### src/rtl/decoder_scan_pkg.sv
// Shared mode codes and sweep FSM encoding for the scanning one-hot decoder.
package decoder_scan_pkg;

    localparam logic [1:0] MODE_DIRECT = 2'b00;
    localparam logic [1:0] MODE_SCAN   = 2'b01;
    localparam logic [1:0] MODE_SWEEP  = 2'b10;
    localparam logic [1:0] MODE_HOLD   = 2'b11;

    typedef enum logic [1:0] {
        ST_IDLE  = 2'b00,
        ST_SWEEP = 2'b01,
        ST_DONE  = 2'b10
    } state_e;

endpackage

### src/rtl/decoder_scan_n_if.sv
// Control inputs and display outputs of decoder_scan_n, grouped as one bus.
interface decoder_scan_n_if #(
    parameter int N       = 3,
    parameter int DWELL_W = 8
);
    logic                 EN;
    logic [1:0]           MODE;
    logic [N-1:0]         A;
    logic [DWELL_W-1:0]   DWELL;
    logic                 START;
    logic [(2**N)-1:0]    B;
    logic [N-1:0]         IDX;
    logic                 BUSY;
    logic                 DONE;
    logic                 WRAP;

    modport master (
        output EN, MODE, A, DWELL, START,
        input  B, IDX, BUSY, DONE, WRAP
    );

    modport slave (
        input  EN, MODE, A, DWELL, START,
        output B, IDX, BUSY, DONE, WRAP
    );
endinterface

### src/rtl/decoder_scan_n_dwell_timer.sv
// Dwell counter: counts 0..limit while running, ticks on compare-equal and restarts.
module dwell_timer #(
    parameter int DWELL_W = 8
) (
    input  logic               CLK,
    input  logic               RST,
    input  logic               run,
    input  logic               clear,
    input  logic [DWELL_W-1:0] limit,
    output logic               tick
);

    logic [DWELL_W-1:0] cnt_q, cnt_d;

    // Limit is compared live; a lowered limit is reached again after natural wrap.
    assign tick = run && !clear && (cnt_q == limit);

    always_comb begin
        cnt_d = cnt_q;
        if (clear) begin
            cnt_d = '0;
        end else if (run) begin
            cnt_d = tick ? '0 : cnt_q + DWELL_W'(1);
        end
    end

    always_ff @(posedge CLK) begin
        if (RST) cnt_q <= '0;
        else     cnt_q <= cnt_d;
    end

endmodule

### src/rtl/decoder_scan_n.sv
// N-to-2^N registered one-hot decoder with direct, auto-scan, one-shot sweep and hold modes.
module decoder_scan_n
    import decoder_scan_pkg::*;
#(
    parameter int N       = 3,
    parameter int DWELL_W = 8
) (
    input  logic CLK,
    input  logic RST,
    decoder_scan_n_if.slave bus
);

    localparam int W = 2**N;
    localparam logic [N-1:0] IDX_MAX = '1;

    function automatic logic [W-1:0] onehot(input logic [N-1:0] i);
        onehot = W'(1) << i;
    endfunction

    state_e         state_q, state_d;
    logic [N-1:0]   idx_q, idx_d;
    logic [W-1:0]   b_q, b_d;
    logic           busy_q, busy_d;
    logic           done_q, done_d;
    logic           wrap_q, wrap_d;
    logic           run_c, clear_c, tick;

    // Timer controls depend only on inputs and state, never on tick.
    always_comb begin
        run_c   = 1'b0;
        clear_c = 1'b0;
        if (bus.EN) begin
            run_c   = (bus.MODE == MODE_SCAN) ||
                      (bus.MODE == MODE_SWEEP && state_q == ST_SWEEP);
            clear_c = (bus.MODE == MODE_DIRECT) ||
                      (bus.MODE == MODE_SWEEP && state_q == ST_IDLE && bus.START);
        end
    end

    dwell_timer #(.DWELL_W(DWELL_W)) u_dwell (
        .CLK   (CLK),
        .RST   (RST),
        .run   (run_c),
        .clear (clear_c),
        .limit (bus.DWELL),
        .tick  (tick)
    );

    always_comb begin
        state_d = state_q;
        idx_d   = idx_q;
        b_d     = b_q;
        busy_d  = busy_q;
        done_d  = 1'b0;
        wrap_d  = 1'b0;
        if (!bus.EN) begin
            b_d = '0;
        end else begin
            case (bus.MODE)
                MODE_DIRECT: begin
                    state_d = ST_IDLE;
                    busy_d  = 1'b0;
                    idx_d   = bus.A;
                    b_d     = onehot(bus.A);
                end
                MODE_SCAN: begin
                    state_d = ST_IDLE;
                    busy_d  = 1'b0;
                    if (tick) begin
                        idx_d  = idx_q + N'(1);
                        wrap_d = (idx_q == IDX_MAX);
                    end
                    b_d = onehot(idx_d);
                end
                MODE_SWEEP: begin
                    case (state_q)
                        ST_IDLE: begin
                            b_d    = '0;
                            busy_d = 1'b0;
                            if (bus.START) begin
                                state_d = ST_SWEEP;
                                idx_d   = bus.A;
                                busy_d  = 1'b1;
                                b_d     = onehot(bus.A);
                            end
                        end
                        ST_SWEEP: begin
                            // Last index finishing its dwell ends the sweep; START is ignored here.
                            if (tick && idx_q == IDX_MAX) begin
                                state_d = ST_DONE;
                                b_d     = '0;
                                busy_d  = 1'b0;
                                done_d  = 1'b1;
                            end else begin
                                if (tick) idx_d = idx_q + N'(1);
                                b_d = onehot(idx_d);
                            end
                        end
                        default: begin
                            state_d = ST_IDLE;
                            b_d     = '0;
                            busy_d  = 1'b0;
                        end
                    endcase
                end
                default: begin
                    state_d = ST_IDLE;
                    busy_d  = 1'b0;
                end
            endcase
        end
    end

    always_ff @(posedge CLK) begin
        if (RST) begin
            state_q <= ST_IDLE;
            idx_q   <= '0;
            b_q     <= '0;
            busy_q  <= 1'b0;
            done_q  <= 1'b0;
            wrap_q  <= 1'b0;
        end else begin
            state_q <= state_d;
            idx_q   <= idx_d;
            b_q     <= b_d;
            busy_q  <= busy_d;
            done_q  <= done_d;
            wrap_q  <= wrap_d;
        end
    end

    assign bus.B    = b_q;
    assign bus.IDX  = idx_q;
    assign bus.BUSY = busy_q;
    assign bus.DONE = done_q;
    assign bus.WRAP = wrap_q;

endmodule
### src/flat_wrapper.sv
// flat-port wrapper written by rule: the top's interface ports become plain ports
module decoder_scan_n_flat import decoder_scan_pkg::*;
#(
    parameter int N       = 3,
    parameter int DWELL_W = 8
)
  (CLK, RST, bus_EN, bus_MODE, bus_A, bus_DWELL, bus_START, bus_B, bus_IDX, bus_BUSY, bus_DONE, bus_WRAP);
  decoder_scan_n_if #(.N(N), .DWELL_W(DWELL_W)) bus_i ();
  input  logic CLK;
  input  logic RST;
  input wire logic [$bits(bus_i.EN)-1:0] bus_EN;
  input wire logic [$bits(bus_i.MODE)-1:0] bus_MODE;
  input wire logic [$bits(bus_i.A)-1:0] bus_A;
  input wire logic [$bits(bus_i.DWELL)-1:0] bus_DWELL;
  input wire logic [$bits(bus_i.START)-1:0] bus_START;
  output wire logic [$bits(bus_i.B)-1:0] bus_B;
  output wire logic [$bits(bus_i.IDX)-1:0] bus_IDX;
  output wire logic [$bits(bus_i.BUSY)-1:0] bus_BUSY;
  output wire logic [$bits(bus_i.DONE)-1:0] bus_DONE;
  output wire logic [$bits(bus_i.WRAP)-1:0] bus_WRAP;
  assign bus_i.EN = bus_EN;
  assign bus_i.MODE = bus_MODE;
  assign bus_i.A = bus_A;
  assign bus_i.DWELL = bus_DWELL;
  assign bus_i.START = bus_START;
  assign bus_B = bus_i.B;
  assign bus_IDX = bus_i.IDX;
  assign bus_BUSY = bus_i.BUSY;
  assign bus_DONE = bus_i.DONE;
  assign bus_WRAP = bus_i.WRAP;
  decoder_scan_n #(.N(N), .DWELL_W(DWELL_W)) u_core (.CLK(CLK), .RST(RST), .bus(bus_i));
endmodule
### config.mk
export PLATFORM = ihp-sg13g2
export DESIGN_NAME = decoder_scan_n_flat
export DESIGN_NICKNAME = d
export VERILOG_FILES = /design/src/rtl/decoder_scan_pkg.sv /design/src/rtl/decoder_scan_n_if.sv /design/src/rtl/decoder_scan_n_dwell_timer.sv /design/src/rtl/decoder_scan_n.sv /design/src/flat_wrapper.sv
export SDC_FILE = /design/constraint.sdc
export NUM_CORES = 1
export LEC_CHECK = 0
export BUFFER_PORTS_ARGS = -buffer_cell sg13g2_buf_2
export CORE_MARGIN = 20
export CORE_UTILIZATION = 56
export DETAILED_ROUTE_END_ITERATION = 10
export GPL_TIMING_DRIVEN = 0
export PLACE_DENSITY_LB_ADDON = 0.1
export SYNTH_ARGS = -nofsm -noshare
export SYNTH_HDL_FRONTEND = slang
export SYNTH_HIERARCHICAL = 1
export SYNTH_SLANG_ARGS = --single-unit
### constraint.sdc
create_clock -name CLK -period 2.9 [get_ports CLK]
set_clock_uncertainty 0.05 [all_clocks]
set_input_delay 0.87 -clock CLK [delete_from_list [all_inputs] [get_ports CLK]]
set_output_delay 0.87 -clock CLK [all_outputs]
set_load 0.1 [all_outputs]
# --- After elaboration in Yosys (flattened, before gate mapping) ---
# Index checks and enable logic that the tools add are counted.
word_totals:
  regBits: 24
  elab_cells: 72
  in_bits: 17
  output_inout_bits: 14
op_classes:
  n_bitwise: 5
  reduce_logical: 19
  addsub: 2
  n_eq_ne: 9
  shift: 3
  n_mux: 27
ops:
  columns: ["operator", "count"]
  rows:
  - ["2-to-1 mux 3 bit", 9]
  - ["2-to-1 mux 8 bit", 3]
  - ["case mux 8 bit (3 select lines)", 1]
  - ["<< shifter 1 x 3 -> 8 bit, first input constant", 3]
  - ["case mux 8 bit (2 select lines)", 1]
  - ["inequality test 3 bit, second input constant", 4]
  - ["case mux 3 bit (3 select lines)", 1]
  - ["adder 8 x 1 -> 8 bit, second input constant", 1]
  - ["equality test 8 bit", 1]
  - ["OR reduction 4 bit", 2]
  - ["logical AND 1 bit", 6]
  - ["2-to-1 mux 1 bit", 6]
  - ["2-to-1 mux 2 bit", 3]
  - ["case mux 3 bit (2 select lines)", 1]
  - ["NOT 1 bit", 5]
  - ["AND reduction 5 bit", 1]
  - ["equality test 2 x 1 -> 1 bit, second input constant", 2]
  - ["logical NOT 2 bit", 2]
  - ["case mux 2 bit (2 select lines)", 1]
  - ["OR reduction 2 bit", 2]
  - ["adder 3 x 1 -> 3 bit, second input constant", 1]
  - ["equality test 3 bit, second input constant", 1]
  - ["AND reduction 3 bit", 1]
  - ["nonzero test 3 bit", 1]
  - ["other kinds (5)", 6]

# --- Longest topological paths before layout ---
# Gate-level depths: netlist of run 1.
depth:
  ltp_word: 17
  ltp_mapped: 15
  ltp_nobuf: 12

# --- Modules after synthesis ---
# The synthesis of run 1 kept the hierarchy.
by_module_without_submodules:
  columns: ["module", "cells_per_inst", "area_per_inst_um2", "instances"]
  rows:
  - ["decoder_scan_n", 127, 1865.2, 1]
  - ["dwell_timer", 46, 878.2, 1]

# --- Worst setup path after synthesis of run 1 ---
# No wires, ideal clock.
synth_path:
  path_kind: "input-to-reg"
  start: "input bus_MODE[1]"
  end: "register u_core.idx_q[0], in the netlist u_core/bus.IDX[0]"
  cell_stages: 13
  setup_time_ns: 0.123
  t_required_ns: 2.727
  path_slack_ns: 0.124
  arrival_ns: 2.603
  cell_sequence: "buf_8 nor2b_2 a21oi_2 nor2_1 nor2b_2 nand4_1 nor4_2 buf_2 and4_1 nand3_1 nand3_1 o21ai_1 a21oi_1"
synth_between:
  word_cells_on_any_way: 29
  cone_classes: "5 x eq/ne; 12 x mux; 12 x reduce/logical"
synth_lines:
  columns: ["element", "line_no", "rtl"]
  rows:
  - ["start, declared", "flat_wrapper.sv:12", "input wire logic [$bits(bus_i.MODE)-1:0] bus_MODE;"]
  - ["equality test 2 bit", "decoder_scan_n.sv:34", "(bus.MODE == MODE_SWEEP && state_q == ST_SWEEP);"]
  - ["logical AND 1 bit", "decoder_scan_n.sv:34", null]
  - ["logical OR 1 bit (*)", "decoder_scan_n.sv:33", "run_c = (bus.MODE == MODE_SCAN) ||"]
  - ["2-to-1 mux 1 bit (*)", "decoder_scan_n.sv:32", "if (bus.EN) begin"]
  - ["net u_core.run_c", "decoder_scan_n.sv:26", "logic run_c, clear_c, tick;"]
  - ["logical AND 1 bit (*) (2 in a row)", "decoder_scan_n_dwell_timer.sv:16", "assign tick = run && !clear && (cnt_q == limit);"]
  - ["net u_core.tick", "decoder_scan_n.sv:26", null]
  - ["2-to-1 mux 3 bit", "decoder_scan_n.sv:69, decoder_scan_n.sv:95", null]
  - ["2-to-1 mux 3 bit", "decoder_scan_n.sv:89", "if (tick && idx_q == IDX_MAX) begin"]
  - ["2-to-1 mux 3 bit", "decoder_scan_n.sv:76", "case (state_q)"]
  - ["2-to-1 mux 3 bit", "decoder_scan_n.sv:59", "case (bus.MODE)"]
  - ["2-to-1 mux 3 bit", "decoder_scan_n.sv:56", "if (!bus.EN) begin"]
  - ["2-to-1 mux 3 bit", "decoder_scan_n.sv:89", null]
  - ["case mux 3 bit (2 select lines)", "decoder_scan_n.sv:76", null]
  - ["case mux 3 bit (3 select lines)", "decoder_scan_n.sv:59", null]
  - ["end signal, assigned", "decoder_scan_n.sv:124", "idx_q <= idx_d;"]
  - ["end, declared", "decoder_scan_n.sv:21", "logic [N-1:0] idx_q, idx_d;"]
# The timed path passes the listed nets; every way through them passes the cells marked *. The select of a mux whose other input is x is not followed.
# A chain may end at the register's enable or synchronous reset.

# --- Worst setup path in the final report of run 1 ---
layout_path:
  start: "input bus_MODE[1]"
  end: "register u_core.idx_q[0], in the netlist u_core/bus.IDX[0]"
layout_between:
  elab_chain_cells: 16
  word_cells_on_any_way: 29
  cone_classes: "5 x eq/ne; 12 x mux; 12 x reduce/logical"
layout_lines:
  columns: ["element", "line_no", "rtl"]
  rows:
  - ["equality test 2 bit", "decoder_scan_n.sv:36", "(bus.MODE == MODE_SWEEP && state_q == ST_IDLE && bus.START);"]
  - ["logical AND 1 bit (2 in a row)", "decoder_scan_n.sv:36", null]
  - ["logical OR 1 bit (*)", "decoder_scan_n.sv:35", "clear_c = (bus.MODE == MODE_DIRECT) ||"]
  - ["2-to-1 mux 1 bit (*)", "decoder_scan_n.sv:32", null]
  - ["net u_core.clear_c", "decoder_scan_n.sv:26", null]
  - ["logical NOT 1 bit (*)", "decoder_scan_n_dwell_timer.sv:16", null]
  - ["logical AND 1 bit (*) (2 in a row)", "decoder_scan_n_dwell_timer.sv:16", null]
  - ["net u_core.tick", "decoder_scan_n.sv:26", null]
  - ["2-to-1 mux 3 bit", "decoder_scan_n.sv:69, decoder_scan_n.sv:95", null]
  - ["2-to-1 mux 3 bit", "decoder_scan_n.sv:89", null]
  - ["2-to-1 mux 3 bit", "decoder_scan_n.sv:76", null]
  - ["2-to-1 mux 3 bit", "decoder_scan_n.sv:59", null]
  - ["2-to-1 mux 3 bit", "decoder_scan_n.sv:56", null]
  - ["2-to-1 mux 3 bit", "decoder_scan_n.sv:89", null]
  - ["case mux 3 bit (2 select lines)", "decoder_scan_n.sv:76", null]
  - ["case mux 3 bit (3 select lines)", "decoder_scan_n.sv:59", null]
# Marked as above.

==> results of run 1 <==
==> metal layers <==
metal / wire, um / up-vias
Metal3: 2247 / 39
Metal1: - / 752
Metal2: 3022 / 650
Metal4: 231 / 0
Metal5: 0 / -
==> synth_stat cells <==
cell type / instances / area (sq um)
a221oi_1: 7 / 101.6
dfrbpq_1: 24 / 1176
nor2b_1: 8 / 72.58
nor2_1: 15 / 108.9
tiehi: 2 / 14.52
nor3_1: 13 / 117.9
a21oi_2: 1 / 14.52
nand2_1: 10 / 72.58
nand3b_1: 1 / 12.70
nor4_1: 9 / 97.98
nand3_1: 6 / 54.43
nor4_2: 1 / 21.77
and2_1: 4 / 36.29
nor2b_2: 2 / 25.40
buf_8: 3 / 70.76
a21oi_1: 12 / 108.9
buf_2: 3 / 27.22
buf_1: 1 / 7.258
or2_1: 4 / 36.29
inv_1: 6 / 32.66
o21ai_1: 6 / 54.43
nand4_1: 2 / 21.77
xnor2_1: 11 / 159.7
and4_1: 3 / 43.55
mux2_1: 3 / 54.43
nor3_2: 2 / 32.66
nand2b_1: 6 / 54.43
xor2_1: 7 / 101.6
a22oi_1: 1 / 10.85
==> worst register-to-register path: stages (launching register included) <==
cell and delay, ns:
dfrbpq_1 0.21, nor2b_1 0.19, a21oi_2 0.13, nor2_2 0.13
nor2b_2 0.15, nand4_1 0.12, nor4_2 0.14, buf_4 0.14
buf_2 0.08, buf_4 0.10, and4_2 0.21, nand3_1 0.10
nand3_1 0.11, o21ai_1 0.09, a21oi_1 0.09
==> power groups by stage <==
| stage | Clock (mW) | Sequential [mW] | Combinational (mW) |
|---|---|---|---|
| after CTS | 0.135 | 0.459 | 0.0956 |
| after global routing | 0.146 | 0.459 | 0.106 |
| after detailed placement | 0 | 0.464 | 0.0943 |
| final | 0.131 | 0.459 | 0.0977 |
| after global placement | 0 | 0.465 | 0.0870 |
| after floorplan | 0 | 0.486 | 0.0447 |
==> sequential cells by signal (all words and copies together), names as in the netlist <==
name	flops
u_core/bus.WRAP	1
u_core/u_dwell/cnt_q	8
u_core/bus.IDX	3
u_core/bus.DONE	1
u_core/bus.BUSY	1
u_core/state_q	2
u_core/bus.B	8
==> cells by family after synthesis <==
kind of cell	synth area share
mux	0.01984
simple gates	0.2950
xor+xnor	0.09524
other cells	0.005291
compound gates	0.1058
buf+inv	0.05027
flops	0.4286
==> worst paths after layout <==
path | startpoint | slack, ns | to | depth (start not counted)
worst max-delay path | bus_MODE[1] | 0.12 | u_core/bus.IDX[0] | 19
worst min-delay path | u_core/bus.B[2] | 0.26 | u_core/bus.B[2] | 2
worst max register to register | u_core/state_q[0] | 0.74 | u_core/bus.IDX[0] | 14
worst min register to register | u_core/bus.B[2] | 0.26 | u_core/bus.B[2] | 2
==> cell type report <==
| type | instances | share of cell area |
|---|---|---|
| inverter | 6 | 0.009615 |
| buffer | 7 | 0.03098 |
| timing repair buffer | 45 | 0.1186 |
| clock buffer | 5 | 0.02137 |
| sequential | 24 | 0.3462 |
| tie | 24 | 0.05128 |
| multi-input combinational | 134 | 0.4220 |
==> metrics by stage <==
stage          worst slack (ns)  instance area, sq um  std cells
2_1_floorplan            0.1240                  2903        195
4_1_cts                0.004735                  3351        242
3_3_place_gp            -0.2020                  3157        223
3_5_place_dp            -0.4473                  3244        235
6_report                 0.1247                  3397        245
5_1_grt                0.008677                  3397        245
==> what timing repair did <==
item / 4_1_cts / 5_1_grt
resized for setup: 8 / 4
hold buffers: 0 / 0
pin swaps: 3 / 1
setup endpoints to repair: 15 / 12
setup buffers: 2 / 3
==> impl_metrics.csv, run 1 <==
group,metric,value,unit
status,outcome,"finished clean",
logic_synthesis,syn_area_per_cell,15.86,sq um
sta,max_freq,360.3,MHz
grt,grt-ovfl-total,0,
sta,fanout_violations,0,
clock_network,cts_tree,"done",
sta,worstMarginPinSlew,0.2906,ns
final_layout,drive_gt1_frac,0.2204,
sta,timing.setup.tns,0,ns
die,die_h,110.0,um
power,p_sw_frac,0.1942,
clock_network,cts_made_buffers,5,
clock_network,clockBufferDepth,2,
final_layout,area_growth,23.81,%
routing,drtIter0Drc,108,
critical_path,critical-path-slowest-cell,"and4_2",
logic_synthesis,ys_ff_latch,24,
grt,grt_pass1_vias,1481,
sta,report.final.slew_viol_count,0,
grt,grtUsagemetal3,0.09483,
final_layout,regArea,1176,sq um
critical_path,cp.buffers_inverters,7,
clock_network,htreeDepth,2,
die,nWellTaps,0,
logic_synthesis,synth_cells,173,
critical_path,path_delay_family,"simple AND/OR/NAND/NOR gates",
routing,via_per_inst,5.882,
clock_network,clock-sinks,24,
power,p_sw,0.1334,mW
min_path,hold_path.class,"register to register",
final_layout,multi_input_area,1433,sq um
final_layout,fillers,229,
grt,grt_pass1_wl,8762,um
power,p_int,0.5535,mW
power,pwr-share-comb,0.142,
grt,grt-busiest-layer,"Metal2",
power,ir_drop,1.615,mV
logic_synthesis,ys_warn_count,5,
logic_synthesis,syn_area,2743,sq um
critical_path,endpoint_kind,"register",
clock_network,cts_root_buf,"buf_4",
sta,rsz0062_at_grt,"no",
logic_synthesis,yosysSeqAreaShare,0.4286,
power,power_density,202.3,nW/um^2
routing,routed_wl,5501,um
flow_run,maxCapViolCount,0,
routing,wl_per_cell,22.45,um
die,die_area,12100,sq um
routing,firstDrtPassIters,4,
sta,fin_crit,2.775,ns
place,numPortBuffers,28,
sta,setup_viol,0,
clock_network,clk_latency,0.19,ns
critical_path,critPathMaxFanout,8,
final_layout,diodes,0,
die,die_w,110.0,um
place,place.gp.congestion,0.5053,
die,start_util,0.6134,
sta,hold_viol,0,
critical_path,path_cells,"buf_8, buf_2, nor2b_2, and2_1, nand2_1, a21oi_2, buf_8, buf_4, nor2b_2, nand4_1, nor4_2, buf_4, buf_2, buf_4, and4_2, nand3_1, nand3_1, o21ai_1, a21oi_1",
routing,drc,0,
sta,slew_headroom,0.8841,
grt,global_route.usage.metal4,0.001185,
critical_path,arrival,2.79,ns
final_layout,most-common-layout-cells,"33 x buf_2, 24 x dfrbpq_1, 24 x tiehi",
critical_path,startpoint_type,"input port",
die,std_cell_rows,17,
critical_path,cp_slowest_stage_delay,0.21,ns
place,dp_hpwl,4317,um
die,io_pins,31,
sta,min_period_over_period,0.9570,
grt,antenna_found_initial,0,
critical_path,cp.required,2.91,ns
die,core,4473,sq um
power,cellLeakagePower,81.62,nW
power,p_clk_frac,0.190,
grt,grt_max_degree,9,
logic_synthesis,ys_types,29,
final_layout,final_common_cell,"buf_2",
power,power,0.6870,mW
final_layout,final_util,0.7594,
routing,vias,1441,
routing,antenna_left,0,
final_layout,num-nets-final,264,
critical_path,setup.worst_path.class,"input port to register",
clock_network,clk_pin_slew,0.04,ns
grt,track_usage,0.06448,
sta,holdWs,0.2565,ns
grt,metal2_usage,0.1722,
critical_path,cpMostUsedCell,"buf_4",
power,p_seq_frac,0.668,
No activity file was read; power rests on OpenSTA's default activity.
==> inputs of run 2 (changes only) <==
Settings changed: REMOVE_ABC_BUFFERS from default to 1.
==> run 2 against run 1 <==
Net effect:
- critical path type unchanged
- first-iteration DRC count decreased by 7.4%
- non-clock buffer count is 6 lower
- clock-buffer cell count unchanged
- worst setup slack got worse by 0.028 ns
- routed wire length up 3.1%
- critical path depth decreased by 4
- hold slack improved by 0.0026 ns
- via count decreased by 0.83%
- maximum frequency fell by 0.99%
- clock power barely moved
- final cell count is 2.4% lower
- sequential share of layout area rose by 1.2 points
==> impl_metrics.csv, run 2 (synthesized netlist as in run 1, its figures left out) <==
group,metric,value,unit
die,std_cell_rows,17,
clock_network,clock-sinks,24,
critical_path,setup.worst_path.class,"input port to register",
grt,grt_pass1_wl,8906,um
sta,setup_viol,0,
final_layout,final_common_cell,"buf_2",
place,place.gp.congestion,0.4923,
critical_path,r2r-end,"u_core/bus.WRAP",
sta,fin_crit,2.803,ns
final_layout,num-nets-final,258,
flow_run,maxCapViolCount,0,
place,numPortBuffers,30,
clock_network,cts_tree,"done",
routing,via_per_inst,5.979,
routing,drc,0,
routing,wl_metal4,325,um
status,outcome,"finished clean",
final_layout,finalInstanceArea,3279,sq um
grt,antenna_found_initial,0,
die,start_util,0.6134,
critical_path,cp_slowest_stage_delay,0.18,ns
grt,global_route.usage.metal4,0.005134,
sta,max_freq,356.8,MHz
grt,grt-ovfl-total,0,
sta,slew_headroom,0.8851,
power,power_density,208.5,nW/um^2
sta,hold_viol,0,
critical_path,cpMostUsedCell,"buf_2",
die,io_pins,31,
final_layout,most-common-layout-cells,"33 x buf_2, 24 x dfrbpq_1, 24 x tiehi",
grt,grt-busiest-layer,"Metal2",
final_layout,drive_gt1_frac,0.1967,
die,die_w,110.0,um
grt,grtUsagemetal3,0.09513,
routing,routed_wl,5670,um
routing,antenna_left,0,
critical_path,endpoint_kind,"register",
final_layout,area_growth,19.51,%
routing,metal2_length,2975,um
clock_network,cts_made_buffers,5,
routing,wl_per_cell,23.72,um
routing,firstDrtPassIters,4,
power,ir_drop,2.144,mV
grt,track_usage,0.06609,
sta,min_period_over_period,0.9666,
min_path,min_path_cells,2,
die,nWellTaps,0,
sta,worstMarginPinSlew,0.2881,ns
final_layout,multi_input_area,1422,sq um
clock_network,clk_latency,0.19,ns
die,die_h,110.0,um
die,die_area,12100,sq um
critical_path,reg2reg_depth,13,
grt,metal2_usage,0.1754,
min_path,min_from,"u_core/bus.B[6]",
power,cellLeakagePower,88.22,nW
min_path,hold_path.class,"register to register",
place,dp_hpwl,4511,um
critical_path,critical-path-slowest-cell,"nor4_1",
grt,grt_max_degree,9,
critical_path,critPathMaxFanout,8,
place,place_area,3164,sq um
die,core,4473,sq um
routing,routed-wl-metal3,2368,um
critical_path,arrival,2.78,ns
critical_path,cp.required,2.88,ns
clock_network,htreeDepth,2,
clock_network,clk_pin_slew,0.04,ns
sta,fanout_violations,0,
final_layout,fillers,220,
routing,vias,1429,
clock_network,clockBufferDepth,2,
power,power,0.6837,mW
final_layout,diodes,0,
clock_network,cts_root_buf,"buf_4",
grt,grt_pass1_vias,1448,
critical_path,startpoint_type,"input port",
critical_path,r2r_slack,0.72,ns
critical_path,r2r_start,"u_core/state_q[0]",
sta,report.final.slew_viol_count,0,
final_layout,regArea,1176,sq um
critical_path,path_cells,"buf_2, buf_2, nor2b_2, a21oi_2, buf_4, nor2_2, nor2b_2, nand4_1, nor4_2, buf_2, buf_1, nand3_1, buf_1, or2_1, nor4_1",
routing,drtIter0Drc,100,
min_path,holdPathEnd,"u_core/bus.B[6]",
==> run 2: worst max-delay path, delay by kind of cell <==
kind,cells,cell delay [ns]
AOI/OAI and AO/OA,1,0.11
buffers and inverters,6,0.70
and+or+nand+nor,8,1.11
==> run 2: stage by stage <==
step	setup slack, ns	utilization	cells	TNS [ns]	hold WS [ns]
floorplan	0.1142	-	188	0	0.2304
global placement	-0.3810	0.6864	218	-4.408	0.2376
detailed placement	-0.4361	0.7075	231	-4.784	0.2535
CTS	0.01667	0.7274	237	0	0.2666
global route	-0.009075	0.7331	239	-0.009075	0.2866
finish	0.09699	0.7331	239	0	0.2591
==> run 2: how the worst max path moves through the flow <==
| stage | from | to | slack (ns) | depth (start not counted) |
|---|---|---|---|---|
| floorplan | bus_MODE[1] | u_core/bus.IDX[0] | 0.11 | 11 |
| global placement | bus_MODE[1] | u_core/bus.IDX[1] | -0.38 | 12 |
| detailed placement | bus_MODE[1] | u_core/bus.B[6] | -0.44 | 16 |
| CTS | bus_MODE[1] | u_core/bus.IDX[2] | 0.02 | 17 |
| global route | bus_MODE[1] | u_core/bus.IDX[2] | -0.009 | 17 |
| finish | bus_MODE[1] | u_core/bus.WRAP | 0.1 | 15 |
==> run 2: timing repair <==
action                     4_1_cts  5_1_grt
cloned                           0        0
setup endpoints to repair       15       15
pin swaps                        0        0
hold buffers                     0        0
gates resized for setup          4        3
setup buffers                    1        2
==> run 2: where the power goes <==
part           total, mW  internal, mW  switching [mW]
sequential         0.459         0.456         0.00336
combinational     0.0925        0.0301          0.0624
clock              0.132        0.0635          0.0684
total              0.684         0.549           0.134
==> run 2: area by class of cell <==
type | instances | share of cell area
multi-input cells | 134 | 0.4339
clock buffers | 5 | 0.02214
flip-flops and latches | 24 | 0.3586
tie cells | 24 | 0.05313
inverters | 6 | 0.009961
repair buffers | 46 | 0.1223
==> run 2: layer usage <==
metal   share of wire  vias to the layer above
Metal5              0                        -
Metal2           0.52                      639
Metal1              -                      737
Metal3           0.42                       51
Metal4          0.057                        2
==> inputs of run 3 (changes only) <==
Settings changed: PLACE_DENSITY from default to 0.81, PLACE_DENSITY_LB_ADDON 0.1 to default.
==> run 3 against run 2 <==
Net effect:
- combinational power is 1% lower
- hold slack gained 0.0020 ns
- die area did not move
- register-to-register slack about the same
- clock-buffer cell count did not move
- final cell count grew 0.84%
- clock power about the same
- routed wire length is 11% lower
- sequential power hardly changed
- design area is 0.28% higher
- critical path type unchanged
==> impl_metrics.csv, run 3 (synthesized netlist as in run 1, its figures left out) <==
group,metric,value,unit
grt,grt-ovfl-total,0,
final_layout,area_growth,19.84,%
min_path,min_from,"u_core/bus.B[7]",
sta,holdWs,0.2612,ns
flow_run,maxCapViolCount,0,
power,cellLeakagePower,87.45,nW
grt,grt_pass1_vias,1463,
place,place_area,3157,sq um
sta,min_period_over_period,0.9575,
die,core,4473,sq um
routing,via_per_inst,5.884,
power,p_seq_frac,0.675,
clock_network,clock-sinks,24,
final_layout,final_util,0.7351,
die,io_pins,31,
clock_network,clk_pin_slew,0.04,ns
final_layout,most-common-layout-cells,"32 x buf_2, 24 x dfrbpq_1, 24 x tiehi",
place,dp_hpwl,4086,um
min_path,min_path_cells,2,
clock_network,postCtsHoldBufs,0,
die,start_util,0.6134,
sta,fanout_violations,0,
final_layout,diodes,0,
final_layout,drive_gt1_frac,0.1867,
place,numPortBuffers,30,
grt,grt_pass1_wl,8157,um
critical_path,endpoint_kind,"register",
routing,firstDrtPassIters,4,
power,p_clk_frac,0.191,
die,die_area,12100,sq um
routing,routed_wl,5066,um
power,p_sw_frac,0.1915,
clock_network,clk_latency,0.19,ns
critical_path,r2r_slack,0.72,ns
die,die_w,110.0,um
routing,wl_per_cell,21.02,um
clock_network,cts_root_buf,"buf_4",
clock_network,cts_tree,"done",
final_layout,num-nets-final,260,
critical_path,reg2reg_depth,13,
final_layout,final_common_cell,"buf_2",
clock_network,cts_made_buffers,5,
sta,worstMarginPinSlew,0.2870,ns
sta,slew_headroom,0.8855,
power,power_density,206.7,nW/um^2
place,place.gp.congestion,0.5023,
sta,report.final.slew_viol_count,0,
routing,antenna_left,0,
die,nWellTaps,0,
routing,drtIter0Drc,68,
place,dp.cells,230,
critical_path,arrival,2.79,ns
critical_path,startpoint_type,"input port",
power,pwr-share-comb,0.134,
critical_path,setup.worst_path.class,"input port to register",
critical_path,critPathMaxFanout,8,
clock_network,htreeDepth,2,
clock_network,clockBufferDepth,2,
final_layout,finalInstanceArea,3288,sq um
routing,vias,1418,
routing,drc,0,
final_layout,stdcell_count,241,
critical_path,r2r-end,"u_core/bus.IDX[0]",
grt,grt_max_degree,9,
final_layout,fillers,228,
sta,setup_viol,0,
grt,track_usage,0.05922,
die,std_cell_rows,17,
min_path,holdPathEnd,"u_core/bus.B[7]",
sta,fin_crit,2.777,ns
status,outcome,"finished clean",
die,die_h,110.0,um
grt,antenna_found_initial,0,
power,p_sw,0.1302,mW
critical_path,cp.required,2.91,ns
sta,max_freq,360.1,MHz
critical_path,r2r_start,"u_core/state_q[0]",
power,ir_drop,1.600,mV
min_path,hold_path.class,"register to register",
sta,hold_viol,0,
power,p_int,0.5494,mW
==> run 3: timing repair <==
action                                  CTS  global route
pin swaps                                 0             3
resized for setup                         3             2
setup buffers                             0             6
endpoints found under the hold margin     0             0
endpoints found under the setup margin   10             8
cloned                                    0             0
==> run 3: worst max-delay path by stage <==
| stage | slack [ns] | to | depth (start not counted) | startpoint |
|---|---|---|---|---|
| finish | 0.12 | u_core/bus.IDX[0] | 15 | bus_MODE[1] |
| CTS | 0.01 | u_core/bus.IDX[0] | 15 | bus_MODE[1] |
| global route | -0.0005 | u_core/bus.IDX[1] | 15 | bus_MODE[1] |
| detailed placement | -0.39 | u_core/bus.IDX[0] | 15 | bus_MODE[1] |
| global placement | -0.40 | u_core/bus.IDX[1] | 12 | bus_MODE[1] |
| floorplan | 0.11 | u_core/bus.IDX[0] | 11 | bus_MODE[1] |
==> run 3: final cells by class <==
class | count | area, sq um | area share
Clock buffer | 5 | 72.58 | 0.02208
Inverter | 6 | 32.66 | 0.009934
Multi-Input combinational cell | 134 | 1419 | 0.4316
Sequential cell | 24 | 1176 | 0.3576
Tie cell | 24 | 174.2 | 0.05298
Timing Repair Buffer | 48 | 413.7 | 0.1258
==> run 3: per-stage QoR <==
step,power (mW),setup WS (ns),TNS [ns]
2_1_floorplan,0.5244,0.1142,0
3_3_place_gp,0.5477,-0.4042,-4.750
3_5_place_dp,0.5532,-0.3924,-3.805
4_1_cts,0.6827,0.01383,0
5_1_grt,0.7043,-0.0005447,-0.0005447
6_report,0.6797,0.1232,0
==> run 3: worst max-delay path, cell delays in order <==
cell and delay [ns]:
buf_2 0.07, buf_2 0.11, nor2b_2 0.15, a21oi_2 0.10, buf_4 0.12, nor2_2 0.09, nor2b_2 0.12, nand4_1 0.14
nor4_2 0.23, buf_2 0.15, and4_1 0.23, nand3_1 0.11, nand3_1 0.11, o21ai_1 0.09, a21oi_1 0.08
==> run 3: power by group through the flow <==
stage | clock network, mW | logic (mW) | registers, mW
after floorplan | 0 | 0.0370 | 0.487
after global placement | 0 | 0.0810 | 0.467
after detailed placement | 0 | 0.0887 | 0.464
after CTS | 0.135 | 0.0894 | 0.459
after global routing | 0.147 | 0.0988 | 0.459
final | 0.130 | 0.0913 | 0.459
==> run 3: routing by layer <==
| metal | track usage | wire, um |
|---|---|---|
| Metal2 | 0.1434 | 2621 |
| Metal3 | 0.09897 | 2283 |
| Metal4 | 0 | 136 |
| Metal5 | 0 | 24 |
